`src/rtl/spi_arbiter.sv`:
```
// Two-requester round-robin arbiter in front of a single SPI engine.
// Handles chip-select setup, the start/busy handshake with timeout, and per-requester rx capture.
module spi_arbiter #(
  parameter int CS_SETUP      = 4,
  parameter int START_TIMEOUT = 255
) (
  input  logic        raw_clk,
  input  logic        reset,
  input  logic        req_0,
  input  logic        req_1,
  input  logic        width_16_0,
  input  logic        width_16_1,
  input  logic [15:0] tx_0,
  input  logic [15:0] tx_1,
  output logic [7:0]  rx_0,
  output logic [7:0]  rx_1,
  output logic        done_0,
  output logic        done_1,
  output logic        error_0,
  output logic        error_1,
  output logic        cs_n_0,
  output logic        cs_n_1,
  output logic        spi_start,
  output logic        spi_width_16,
  output logic [15:0] spi_data_tx,
  input  logic        spi_busy,
  input  logic [7:0]  spi_data_rx,
  output logic        busy,
  output logic        owner
);

  localparam int MAXC = (CS_SETUP > START_TIMEOUT) ? CS_SETUP : START_TIMEOUT;
  localparam int CW   = $clog2(MAXC + 2);

  typedef enum logic [2:0] {IDLE, SETUP, START, XFER, DONE} state_e;

  state_e          state_q, state_d;
  logic [CW-1:0]   cnt_q, cnt_d;
  logic            owner_q, owner_d;
  logic            last_q, last_d;
  logic [1:0]      cs_n_q, cs_n_d;
  logic [1:0]      done_q, done_d;
  logic [1:0]      err_q, err_d;
  logic            start_q, start_d;
  logic            width_q, width_d;
  logic [15:0]     tx_q, tx_d;
  logic [1:0][7:0] rx_q, rx_d;
  logic [1:0]      req;
  logic            grant;

  assign req = {req_1, req_0};

  always_comb begin
    state_d = state_q;
    cnt_d   = cnt_q;
    owner_d = owner_q;
    last_d  = last_q;
    cs_n_d  = cs_n_q;
    done_d  = '0;
    err_d   = '0;
    start_d = start_q;
    width_d = width_q;
    tx_d    = tx_q;
    rx_d    = rx_q;
    grant   = 1'b0;
    case (state_q)
      IDLE: begin
        if (|req) begin
          // On a tie the requester that was not served last wins.
          grant   = (req == 2'b11) ? ~last_q : req[1];
          owner_d = grant;
          width_d = grant ? width_16_1 : width_16_0;
          tx_d    = grant ? tx_1 : tx_0;
          cs_n_d  = grant ? 2'b01 : 2'b10;
          cnt_d   = '0;
          state_d = (CS_SETUP == 0) ? START : SETUP;
        end
      end
      SETUP: begin
        if (cnt_q == CW'(CS_SETUP - 1)) begin
          cnt_d   = '0;
          state_d = START;
        end else begin
          cnt_d = cnt_q + 1'b1;
        end
      end
      START: begin
        // First START cycle raises spi_start; the timeout counts cycles with it high.
        if (!start_q) begin
          start_d = 1'b1;
          cnt_d   = '0;
        end else if (spi_busy) begin
          start_d = 1'b0;
          state_d = XFER;
        end else if (cnt_q == CW'(START_TIMEOUT - 1)) begin
          start_d        = 1'b0;
          cs_n_d         = 2'b11;
          err_d[owner_q] = 1'b1;
          last_d         = owner_q;
          state_d        = IDLE;
        end else begin
          cnt_d = cnt_q + 1'b1;
        end
      end
      XFER: begin
        if (!spi_busy) begin
          rx_d[owner_q]   = spi_data_rx;
          done_d[owner_q] = 1'b1;
          cs_n_d          = 2'b11;
          state_d         = DONE;
        end
      end
      DONE: begin
        last_d  = owner_q;
        state_d = IDLE;
      end
      default: state_d = IDLE;
    endcase
  end

  always_ff @(posedge raw_clk or posedge reset) begin
    if (reset) begin
      state_q <= IDLE;
      cnt_q   <= '0;
      owner_q <= 1'b0;
      last_q  <= 1'b1;
      cs_n_q  <= 2'b11;
      done_q  <= '0;
      err_q   <= '0;
      start_q <= 1'b0;
      width_q <= 1'b0;
      tx_q    <= '0;
      rx_q    <= '0;
    end else begin
      state_q <= state_d;
      cnt_q   <= cnt_d;
      owner_q <= owner_d;
      last_q  <= last_d;
      cs_n_q  <= cs_n_d;
      done_q  <= done_d;
      err_q   <= err_d;
      start_q <= start_d;
      width_q <= width_d;
      tx_q    <= tx_d;
      rx_q    <= rx_d;
    end
  end

  assign busy         = (state_q != IDLE);
  assign owner        = owner_q;
  assign cs_n_0       = cs_n_q[0];
  assign cs_n_1       = cs_n_q[1];
  assign done_0       = done_q[0];
  assign done_1       = done_q[1];
  assign error_0      = err_q[0];
  assign error_1      = err_q[1];
  assign spi_start    = start_q;
  assign spi_width_16 = width_q;
  assign spi_data_tx  = tx_q;
  assign rx_0         = rx_q[0];
  assign rx_1         = rx_q[1];

endmodule

```
`config.mk`:
```
export PLATFORM = ihp-sg13g2
export DESIGN_NAME = spi_arbiter
export DESIGN_NICKNAME = d
export VERILOG_FILES = /design/src/rtl/spi_arbiter.sv
export SDC_FILE = /design/constraint.sdc
export NUM_CORES = 1
export LEC_CHECK = 0
export BUFFER_PORTS_ARGS = -buffer_cell sg13g2_buf_2
export CAP_MARGIN = 15
export CORE_MARGIN = 22
export CORE_UTILIZATION = 47
export DETAILED_ROUTE_END_ITERATION = 8
export HOLD_SLACK_MARGIN = 0.15
export PLACE_DENSITY = 0.86
export SKIP_LAST_GASP = 1
export SYNTH_ARGS = -nofsm -noshare
export SYNTH_HDL_FRONTEND = slang
export SYNTH_SLANG_ARGS = --single-unit
export TNS_END_PERCENT = 1
```
`constraint.sdc`:
```
create_clock -name raw_clk -period 1.3 [get_ports raw_clk]
set_input_delay 0.26 -clock raw_clk [delete_from_list [all_inputs] [get_ports raw_clk]]
set_output_delay 0.26 -clock raw_clk [all_outputs]
set_load 0.03 [all_outputs]
```
# == Yosys cells after proc, flatten, opt, wreduce, memory -nomap -nowiden ==
# Index checks and enable logic that the tools add are counted.
# totals
in_bits,47
output_inout_bits,42
wordCells,87
register_bits,54
# op_classes
reduce_logical,13
n_eq_ne,16
muxes,41
n_lt_le_gt_ge,2
add_sub_neg,1
n_bitwise,2
# ops
op,count
9-bit two-way mux,5
9-bit case mux with 3 select lines,1
2-bit two-way mux,12
3-bit two-way mux,6
16-bit bitwise mux,1
16-bit two-way mux,1
2-bit inequality test (second input constant),6
3-bit case mux with 4 select lines,1
9-bit by 1-bit adder with 9-bit output (second input constant),1
9-bit by 2-bit equality test with 1-bit output (second input constant),1
9-bit by 8-bit equality test with 1-bit output (second input constant),1
1-bit two-way mux,9
3-bit inequality test (second input constant),3
3-bit nonzero test,3
8-bit demux with 1-bit select,1
8-bit two-way mux,1
4-bit AND reduction,2
3-bit by 2-bit equality test with 1-bit output (second input constant),2
2-bit case mux with 3 select lines,1
6-bit AND reduction,1
5-bit AND reduction,1
2-bit AND reduction,2
3-bit by 1-bit equality test with 1-bit output (second input constant),1
3-bit equality test (second input constant),1
10 further kinds,11

# == Depth between registers and ports, before layout ==
# Gate-level depths: netlist (run 1).
# depth
word_depth,8
depth_mapped,9

# == Least setup slack after synthesis (run 1) ==
# Ideal clock, no wire load.
# synth_path
path_type,register to register
from,register cnt_q[0]
to,register cs_n_q[0]
t_arrival_ns,0.932
path_slack_ns,0.249
required_ns,1.181
n_path_buf,0
path_stages_with_launch,6
cell_sequence,dfrbpq_1 > nand2b_1 > or4_1 > o21ai_1 > nand4_1 > a21o_1
# synth_via
elab_chain_cells,3
# synth_lines
element,line,source
from (decl),38,"logic [CW-1:0] cnt_q, cnt_d;"
from (signal assigned),136,cnt_q <= cnt_d;
9-bit by 8-bit equality test with 1-bit output,95,end else if (cnt_q == CW'(START_TIMEOUT - 1)) begin
2-bit inequality test (no line),--,
6-bit AND reduction (no line),--,
to (signal assigned),139,cs_n_q <= cs_n_d;
to (decl),41,"logic [1:0] cs_n_q, cs_n_d;"
# Every way passes these cells.
# A chain may end at the register's enable or synchronous reset.

# == Final worst setup path (run 1) ==
# layout_path
from,register state_q[2]
to,register cnt_q[5]
# layout_via
elab_chain_cells,3
word_cells_on_any_way,9
classes_between,5 x eq/ne; 1 x mux; 3 x reduce/logical
# layout_lines
element,line,source
from (decl),37,"state_e state_q, state_d;"
from (signal assigned),135,state_q <= state_d;
3-bit by 2-bit equality test with 1-bit output (tied with other cells),66,case (state_q)
3-bit inequality test (no line) (tied with other cells),--,
4-bit AND reduction (no line),--,
# Several ways; a longest one is shown, not always the timed one.

==> results of run 1 <==
==> cells by family (layout without fill, tap and decap cells) <==
logic type,Yosys count,count (layout)
compound gates,65,65
buf+inv,32,150
flops,54,54
mux,17,17
simple gates,104,104
==> critical path, cell delays in order (launching register included) <==
cell,delay [ps]
dfrbpq_1,250
or2_1,160
buf_1,110
or2_1,120
a21o_1,150
nand2_1,180
o21ai_1,140
==> worst paths after layout <==
| kind | from | end | slack [ps] | cells past startpoint |
|---|---|---|---|---|
| max | state_q[2] | cnt_q[5] | 50 | 6 |
| min | spi_busy | err_q[0] | 200 | 2 |
| max reg2reg | state_q[2] | cnt_q[5] | 50 | 6 |
| min reg2reg | spi_data_tx[15] | spi_data_tx[15] | 290 | 2 |
| max in group asynchronous | reset | rx_1[0] | 610 | 4 |
| min in group asynchronous | reset | spi_data_tx[5] | 300 | 2 |
==> cells in the final DEF (no fill, tap or decap), types with 10 or more instances in the layout <==
cell      count
dfrbpq_1     54
and2_1       22
buf_4        10
inv_1        20
a21oi_1      22
a21o_1       10
nand2_1      32
buf_2        91
mux2_1       17
buf_1        26
nand3_1      10
nand2b_1     12
o21ai_1      30
==> metrics by stage <==
step           std cells  TNS [ps]
6_report             390         0
5_1_grt              390    -82.21
4_1_cts              388         0
3_5_place_dp         377         0
3_3_place_gp         377         0
2_1_floorplan        272         0
==> power breakdown <==
| part | internal (mW) | switching (mW) |
|---|---|---|
| clock network | 0.260 | 0.326 |
| logic | 0.790 | 1.23 |
| registers | 3.08 | 0.240 |
==> cell type report <==
type / instances / area share (%)
timing repair buffer: 120 / 18.47
multi-input combinational: 186 / 31.89
inverter: 19 / 1.806
sequential: 54 / 45.41
clock buffer: 9 / 2.242
clock inverter: 2 / 0.1869
==> flip-flops by register name, indices dropped and copies added, names as in the netlist, 2 cells and up <==
register / count
spi_data_tx: 16
cnt_q: 9
rx_0: 8
rx_1: 8
state_q: 3
cs_n_q: 2
done_q: 2
err_q: 2
==> metal layers <==
layer / global-route usage, % / wire (um)
Metal5: 0 / 1
Metal4: 0 / 228
Metal3: 10.21 / 4457
Metal2: 16.45 / 5414
==> impl_results.md, run 1 <==
- Status: complete, no violations
- Global-route wire length before repair: ~15 mm
- Largest net degree at the start of global routing: 9
- WS Path Type: reg2reg
- Initial antenna violation count: 0
- Core ar.: 9859 um2
- Remaining global-route overflow: 0
- Final period util: ~96%
- Skew-Pair Late Insertion Delay: about 220 ps
- Post-CTS setup buffer count: 0
- Final Hold Fails: 0
- CTS tree: built
- DR WL/cell: 25.90 um
- Nets: ~440
- CTS sink count: 54
- Multi-input logic area: about 1900 um2
- HP Class: in2reg
- Worst Path Arrival: ~1300 ps
- Clock Skew: approximately 4.6 ps
- Max_cap viols: 0
- Reg clk slew, reported paths: about 50 ps
- Max-fanout violation count: 0
- Post-Route WL: 10.10 mm
- Final setup margin: ~54 ps
- Mux cell area share after synthesis: ~6.5%
- Routability cong.: ~0.57
- Crit path max fanout: 6
- Seq. cell area: 2645 um2
- Mean area per synthesized cell: 17.46 um2
- Die width: roughly 140 um
- Die height: about 140 um
- ANT nets after route: 0
- Final setup vio count: 0
- Post-cts sizing count: 0
- # rows: 26
- Tot Pwr: 5.923 mW
- Compound-cell area share of the yosys netlist: between 10% and 20%
- Mapped Area: roughly 4700 um2
- Tightest Pin Transition: roughly 260 ps
- DRT iter0 DRCs: 115
- Well Taps: 0
- Count leader, synth: dfrbpq_1
- Top area cells in the synthesized netlist: dfrbpq_1, mux2_1, o21ai_1
- Core Util, Final: around three fifths
- Vias in the first global route: roughly 2300
- Peak supply drop: roughly 0.010 V
- Via count: between 2000 and 2500
- PortBufs: 88
- Seq/Total Area, Yosys: between 50% and 60%
- DR vias/cell: between 5 and 6
- Fillcell total: 513
- Worst slack, placed: just over 90 ps
- Top cell type's share of synthesized area: ~56%
- Post-CTS Hold Buffers: 0
- Design Area, Final: 5826 um2
- Layout cell share with drive strength beyond 1: between 20% and 30%
- P&R area growth vs syn: 22.70%
- Synth warnings: 1
- Clock Tree Buf Depth: 2
- Drt first pass iters: 4
- Gate Count Post-Synth: between 200 and 300
- Post-synthesis xor/xnor area fraction: 0%
- Antenna Cells: 0
- Cell Pwr Density: 1017 nW/um2
- Dpl hpwl: between 8 and 9 mm
- DR DRC count: 0
- CTS Root Cell: buf_4
- Largest family of logic cells by synthesized area: simple AND/OR/NAND/NOR gates
- Final slew viol count: 0
- Post-DP Area: between 5000 and 6000 um2
- Worst EP required: about 1400 ps
- Starting Density: 48.16%
- Fmax: roughly 800 MHz
- Final min period: between 1000 and 1500 ps
- Simple-Gate Fraction of Synth Area: 19.26%
- Hold slack: roughly 200 ps
- Max-slew headroom: 89.77%
- Post-synth top cells: dfrbpq_1, nand2_1, o21ai_1
- GR Util All Layers: under 10%
- Synth area leader: dfrbpq_1
- Die Area: between 20000 and 25000 um2
- Synth Register Bits: 54
- Top Ports: 89
- Dominant synthesized flop cell: dfrbpq_1
- Total CTS buffers: 9
- LEAKAGE: around 290 nW
- Syn_nets: between 300 and 400
- CP Capture Type: flip-flop
- CP startpoint kind: flip-flop
- Max H-tree Level: 3
- RSZ-0062 raised after global routing: true
- Netlist cell types: 28
No activity file was read; power rests on OpenSTA's default activity.
==> run 2, diff against run 1 <==
Settings changed: CAP_MARGIN 15 to 30, CORE_UTILIZATION 47 to 44, PLACE_DENSITY 0.86 to 0.82.
==> run 2 against run 1 <==
Total power fell by 0.60%. Non-clock buffer count fell by 1. Clock power rose by 1%. Hold slack got worse by 7.0 ps. First-iteration DRC count fell by 16%. Clock-buffer cell count did not move. Utilization fell by 4.2 points. Highest routed layer unchanged.
==> impl_results.md, run 2 (synthesis gave the netlist of run 1 again) <==
- Status: complete, no violations
- Total CTS buffers: 9 (unchanged)
- Clock Skew: 6.950 ps (+2.377 ps)
- Drt first pass iters: 4 (unchanged)
- Die width: 147.9 um (+2.3%)
- Reg clk slew, reported paths: 50 ps (about the same)
- Remaining global-route overflow: 0 (unchanged)
- Setup Total Neg Slack: 0 ps (unchanged)
- Initial antenna violation count: 0 (unchanged)
- Post-CTS Hold Buffers: 0 (unchanged)
- Die Area: 21870 um2 (+4.7%)
- Skew-Pair Late Insertion Delay: 230 ps (about the same)
- Global-route wire length before repair: 14.95 mm (-1.0%)
- CTS sink count: 54 (unchanged)
- Nets: 436 (-0.23%)
- Busiest grt layer: Metal2
- Commonest non-fill, non-tap cell in the layout: buf_2
- Via count: 2218 (-2.7%)
- PortBufs: 88 (unchanged)
- Antenna Cells: 0 (unchanged)
- DR DRC count: 0 (unchanged)
- Grt Metal3 use: 9.845% (-0.37 points)
- Final slew viol count: 0 (unchanged)
- WS Path Type: reg2reg
- Tot Pwr: 5.887 mW (-0.60%)
- Cell Pwr Density: 1013 nW/um2 (-0.39%)
- Layout cell share with drive strength beyond 1: 27.76% (+0.58 points)
- Metal4 Use GR: 0% (unchanged)
- Die height: 147.9 um (+2.3%)
- Routability cong.: 0.5699 (about the same)
- Max H-tree Level: 3 (unchanged)
- CP startpoint kind: flip-flop
- Fmax: 830.7 MHz (+3.5%)
- Max_cap viols: 0 (unchanged)
- Final min period: 1204 ps (-42.45 ps)
- Tightest Pin Transition: 238.5 ps (-18.03 ps)
- Well Taps: 0 (unchanged)
- DR vias/cell: 5.702 (-2.4%)
- DR WL/cell: 25.37 um (-2.1%)
- Max-slew headroom: 90.49% (+0.72 points)
- Final Hold Fails: 0 (unchanged)
- Vias in the first global route: 2393 (+2.0%)
- Final setup vio count: 0 (unchanged)
- Worst EP required: 1400 ps (about the same)
- Crit path max fanout: 6 (unchanged)
- GR Util All Layers: 6.155% (-0.32 points)
- Top Ports: 89 (unchanged)
- Largest net degree at the start of global routing: 9 (unchanged)
- Max reg flops: 16 (unchanged)
- Metal2 wire length: 5.244 mm (-3.1%)
- P&R area growth vs syn: 22.43%
- Grt Metal2 use: 15.46% (-0.99 points)
- WL Metal3: 4.426 mm (-0.70%)
- Dpl hpwl: 8.054 mm (-3.4%)
- Post-cts sizing count: 0 (unchanged)
- WL Metal4: 193 um (-15%)
- Clock Tree Buf Depth: 2 (unchanged)
- Worst Path Arrival: 1300 ps (-40 ps)
- CTS tree: built
- Starting Density: 44.87% (-3.3 points)
- Core ar.: 10580 um2 (+7.3%)
- DRT iter0 DRCs: 97 (-16%)
- RSZ-0062 raised after global routing: false
- Most frequent cells in the layout: buf_2, dfrbpq_1, nand2_1, o21ai_1, buf_1
- CP Capture Type: flip-flop
- Max-fanout violation count: 0 (unchanged)
- Peak supply drop: 0.005893 V (-41%)
- LEAKAGE: 331.4 nW (+14%)
- HP Class: in2reg
- Post-Route WL: 9.869 mm (-2.3%)
- # rows: 27 (+3.8%)
- ANT nets after route: 0 (unchanged)
- Post-CTS setup buffer count: 0 (unchanged)
- CTS Root Cell: buf_4
- Final period util: 92.60% (-3.3 points)
[run 2: worst max-delay path: stages, from the launching register on]
cell and delay (ps):
dfrbpq_1 190, buf_1 120, and4_1 260, nor2b_1 170, and2_1 140, nand3_1 90, o21ai_1 100
[run 2: metrics by stage]
| stage | hold WS [ps] | setup WS [ps] | cells | utilization (%) | cell area (um2) |
|---|---|---|---|---|---|
| 2_1_floorplan | 291.2 | 248.5 | 272 | - | 4750 |
| 3_3_place_gp | 272.0 | 123.6 | 378 | 53.60 | 5672 |
| 3_5_place_dp | 277.4 | 65.43 | 378 | 53.60 | 5672 |
| 4_1_cts | 183.4 | 85.84 | 389 | 54.94 | 5813 |
| 5_1_grt | 175.8 | 19.85 | 389 | 54.94 | 5813 |
| 6_report | 193.1 | 96.17 | 389 | 54.94 | 5813 |
[run 2: path summary, 6_finish.rpt]
path	from	end	slack [ps]	depth (start not counted)
min	spi_busy	err_q[0]	190	2
max	cnt_q[0]	cnt_q[8]	100	6
min in group asynchronous	reset	last_q	280	2
max reg2reg	cnt_q[0]	cnt_q[8]	100	6
min reg2reg	spi_data_tx[12]	spi_data_tx[12]	290	2
max in group asynchronous	reset	done_q[0]	610	4
[run 2: area by class of cell]
type	count	area, um2
Fill cell	589	4768
Sequential cell	54	2645
Multi-Input combinational cell	186	1858
Timing Repair Buffer	119	1063
Clock buffer	9	130.6
Inverter	19	105.2
Clock inverter	2	10.89
[run 2: metal layers]
metal / up-vias / share of wire [%]
Metal5: - / 0.041
Metal4: 2 / 2.0
Metal3: 38 / 45
Metal2: 978 / 53
Metal1: 1200 / -
[run 2: report_power, final]
group / internal [mW] / switching (mW) / total [mW]
clock network: 0.260 / 0.332 / 0.592
registers: 3.07 / 0.225 / 3.30
logic: 0.785 / 1.21 / 2.00
total: 4.12 / 1.77 / 5.89
==> run 3, diff against run 2 <==
Settings changed: MAX_ROUTING_LAYER set to Metal4, REMOVE_ABC_BUFFERS set to 1.
==> run 3 against run 2 <==
Setup slack worse by 2.7 ps. Critical path depth is 1 lower. Combinational power is essentially flat. Non-clock buffer count rose by 5. Fmax is 0.23% lower. Critical path type unchanged. Critical endpoint is now cs_n_q[0]. Largest cell class unchanged.
==> impl_results.md, run 3 (synthesis gave the netlist of run 1 again) <==
- Most frequent cells in the layout: buf_2, dfrbpq_1, nand2_1, o21ai_1, buf_1
- Die height: 147.9 um (unchanged)
- PortBufs: 88 (unchanged)
- Routability cong.: 0.7396 (+30%)
- FF-to-FF Start: cnt_q[0]
- Peak supply drop: 0.01083 V (+84%)
- Max-slew headroom: 91.11% (+0.63 points)
- Top Ports: 89 (unchanged)
- Clock Skew: 4.910 ps (-2.040 ps)
- WS Path Type: reg2reg
- Tightest Pin Transition: 222.8 ps (-15.68 ps)
- GR Util All Layers: 8.969% (+2.8 points)
- Clock Tree Buf Depth: 2 (unchanged)
- Max reg flops: 16 (unchanged)
- CP startpoint kind: flip-flop
- Worst Path Arrival: 1330 ps (+30 ps)
- Skew-Pair Late Insertion Delay: 240 ps (about the same)
- Worst setup path start: cnt_q[0]
- Final Hold Fails: 0 (unchanged)
- CP Capture Type: flip-flop
- CTS tree: built
- Core ar.: 10580 um2 (unchanged)
- Fmax: 828.8 MHz (-0.23%)
- Starting Density: 44.87% (unchanged)
- Well Taps: 0 (unchanged)
- Final slew viol count: 0 (unchanged)
- CTS sink count: 54 (unchanged)
- Post-CTS setup buffer count: 0 (unchanged)
- DR WL/cell: 26.12 um (+2.9%)
- Max H-tree Level: 3 (unchanged)
- P&R area growth vs syn: 22.97%
- Max_cap viols: 0 (unchanged)
- ANT nets after route: 0 (unchanged)
- LEAKAGE: 326.1 nW (-1.6%)
- DR vias/cell: 5.782 (+1.4%)
- Largest net degree at the start of global routing: 9 (unchanged)
- Min-delay src: spi_busy
- Remaining global-route overflow: 0 (unchanged)
- Total CTS buffers: 9 (unchanged)
- Layout cell share with drive strength beyond 1: 26.65% (-1.1 points)
- Initial antenna violation count: 0 (unchanged)
- RSZ-0062 raised after global routing: true
- # rows: 27 (unchanged)
- Final setup vio count: 0 (unchanged)
- Crit path max fanout: 7 (+1)
- Setup Total Neg Slack: 0 ps (unchanged)
- Nets: 441 (+1.1%)
- Die Area: 21870 um2 (unchanged)
- Tot Pwr: 5.921 mW (+0.58%)
- Die width: 147.9 um (unchanged)
- Final period util: 92.81% (+0.21 points)
- Commonest non-fill, non-tap cell in the layout: buf_2
- DR DRC count: 0 (unchanged)
- Post-DP Area: 5695 um2 (+0.42%)
- Vias in the first global route: 2410 (+0.71%)
- Antenna Cells: 0 (unchanged)
- Dpl hpwl: 8.554 mm (+6.2%)
- Reg clk slew, reported paths: 50 ps (about the same)
- Design Area, Final: 5839 um2 (+0.44%)
- Cell Pwr Density: 1014 nW/um2 (+0.14%)
- DRT iter0 DRCs: 184 (+90%)
- Drt first pass iters: 4 (unchanged)
- Status: complete, no violations
- Worst EP required: 1430 ps (+30 ps)
- Core Util, Final: 55.18% (+0.24 points)
- Max-fanout violation count: 0 (unchanged)
- HP Class: in2reg
- Via count: 2278 (+2.7%)
- Final min period: 1207 ps (+2.730 ps)
- CTS Root Cell: buf_4
- Post-Route WL: 10.29 mm (+4.3%)
- Global-route wire length before repair: 15.69 mm (+4.9%)
run 3: cell types whose count changed in the layout (fill, tap and decap cells not counted), sizes merged:
cell / before / now
buf: 128 / 133
run 3: where the power goes:
part | switching, mW | internal (mW) | total (mW)
Sequential | 0.248 | 3.07 | 3.32
Combinational | 1.22 | 0.776 | 1.99
Clock | 0.345 | 0.260 | 0.605
run 3: layer usage:
metal   global-route usage, %  routed length (um)  vias to the layer above
Metal2                  17.12                5762                     1018
Metal5                      -                   0                        -
Metal1                      -                   -                     1213
Metal3                  9.489                4276                       47
Metal4                 0.1283                 251                        0
run 3: what timing repair did:
| item | CTS | global route |
|---|---|---|
| resized for setup | 0 | 1 |
| hold buffers | 0 | 0 |
| hold endpoints to repair | 0 | 0 |
| setup endpoints to repair | 0 | 4 |
run 3: layout make-up:
| type | count | area (um2) |
|---|---|---|
| fillers | 606 | 4743 |
| repair buffers | 124 | 1090 |
| clock buffers | 9 | 130.6 |
| multi-input cells | 186 | 1858 |
| inverters | 19 | 103.4 |
| flip-flops and latches | 54 | 2645 |
| clock inverters | 2 | 10.89 |
run 3: worst max-delay path, stage by stage (launching register included):
cell and delay (ps):
dfrbpq_1 230, nand2b_1 120, or4_1 210, o21ai_1 180, nand4_1 190, a21o_1 160
run 3: final timing paths:
path,endpoint,slack (ps),cells after the start
setup / recovery,cs_n_q[0],90,5
hold / removal,err_q[1],190,2
setup reg to reg,cs_n_q[0],90,5
hold reg to reg,spi_width_16,290,2
max in group asynchronous,cs_n_q[1],610,4
min in group asynchronous,done_q[0],390,2
run 3: per-stage QoR:
stage / hold WS, ps / std cells / worst slack [ps]
5_1_grt: 183.4 / 394 / -13.98
3_5_place_dp: 275.0 / 383 / 42.58
6_report: 193.8 / 394 / 93.44
2_1_floorplan: 291.4 / 259 / -113.6
4_1_cts: 183.1 / 394 / 79.59
3_3_place_gp: 272.1 / 383 / 126.6
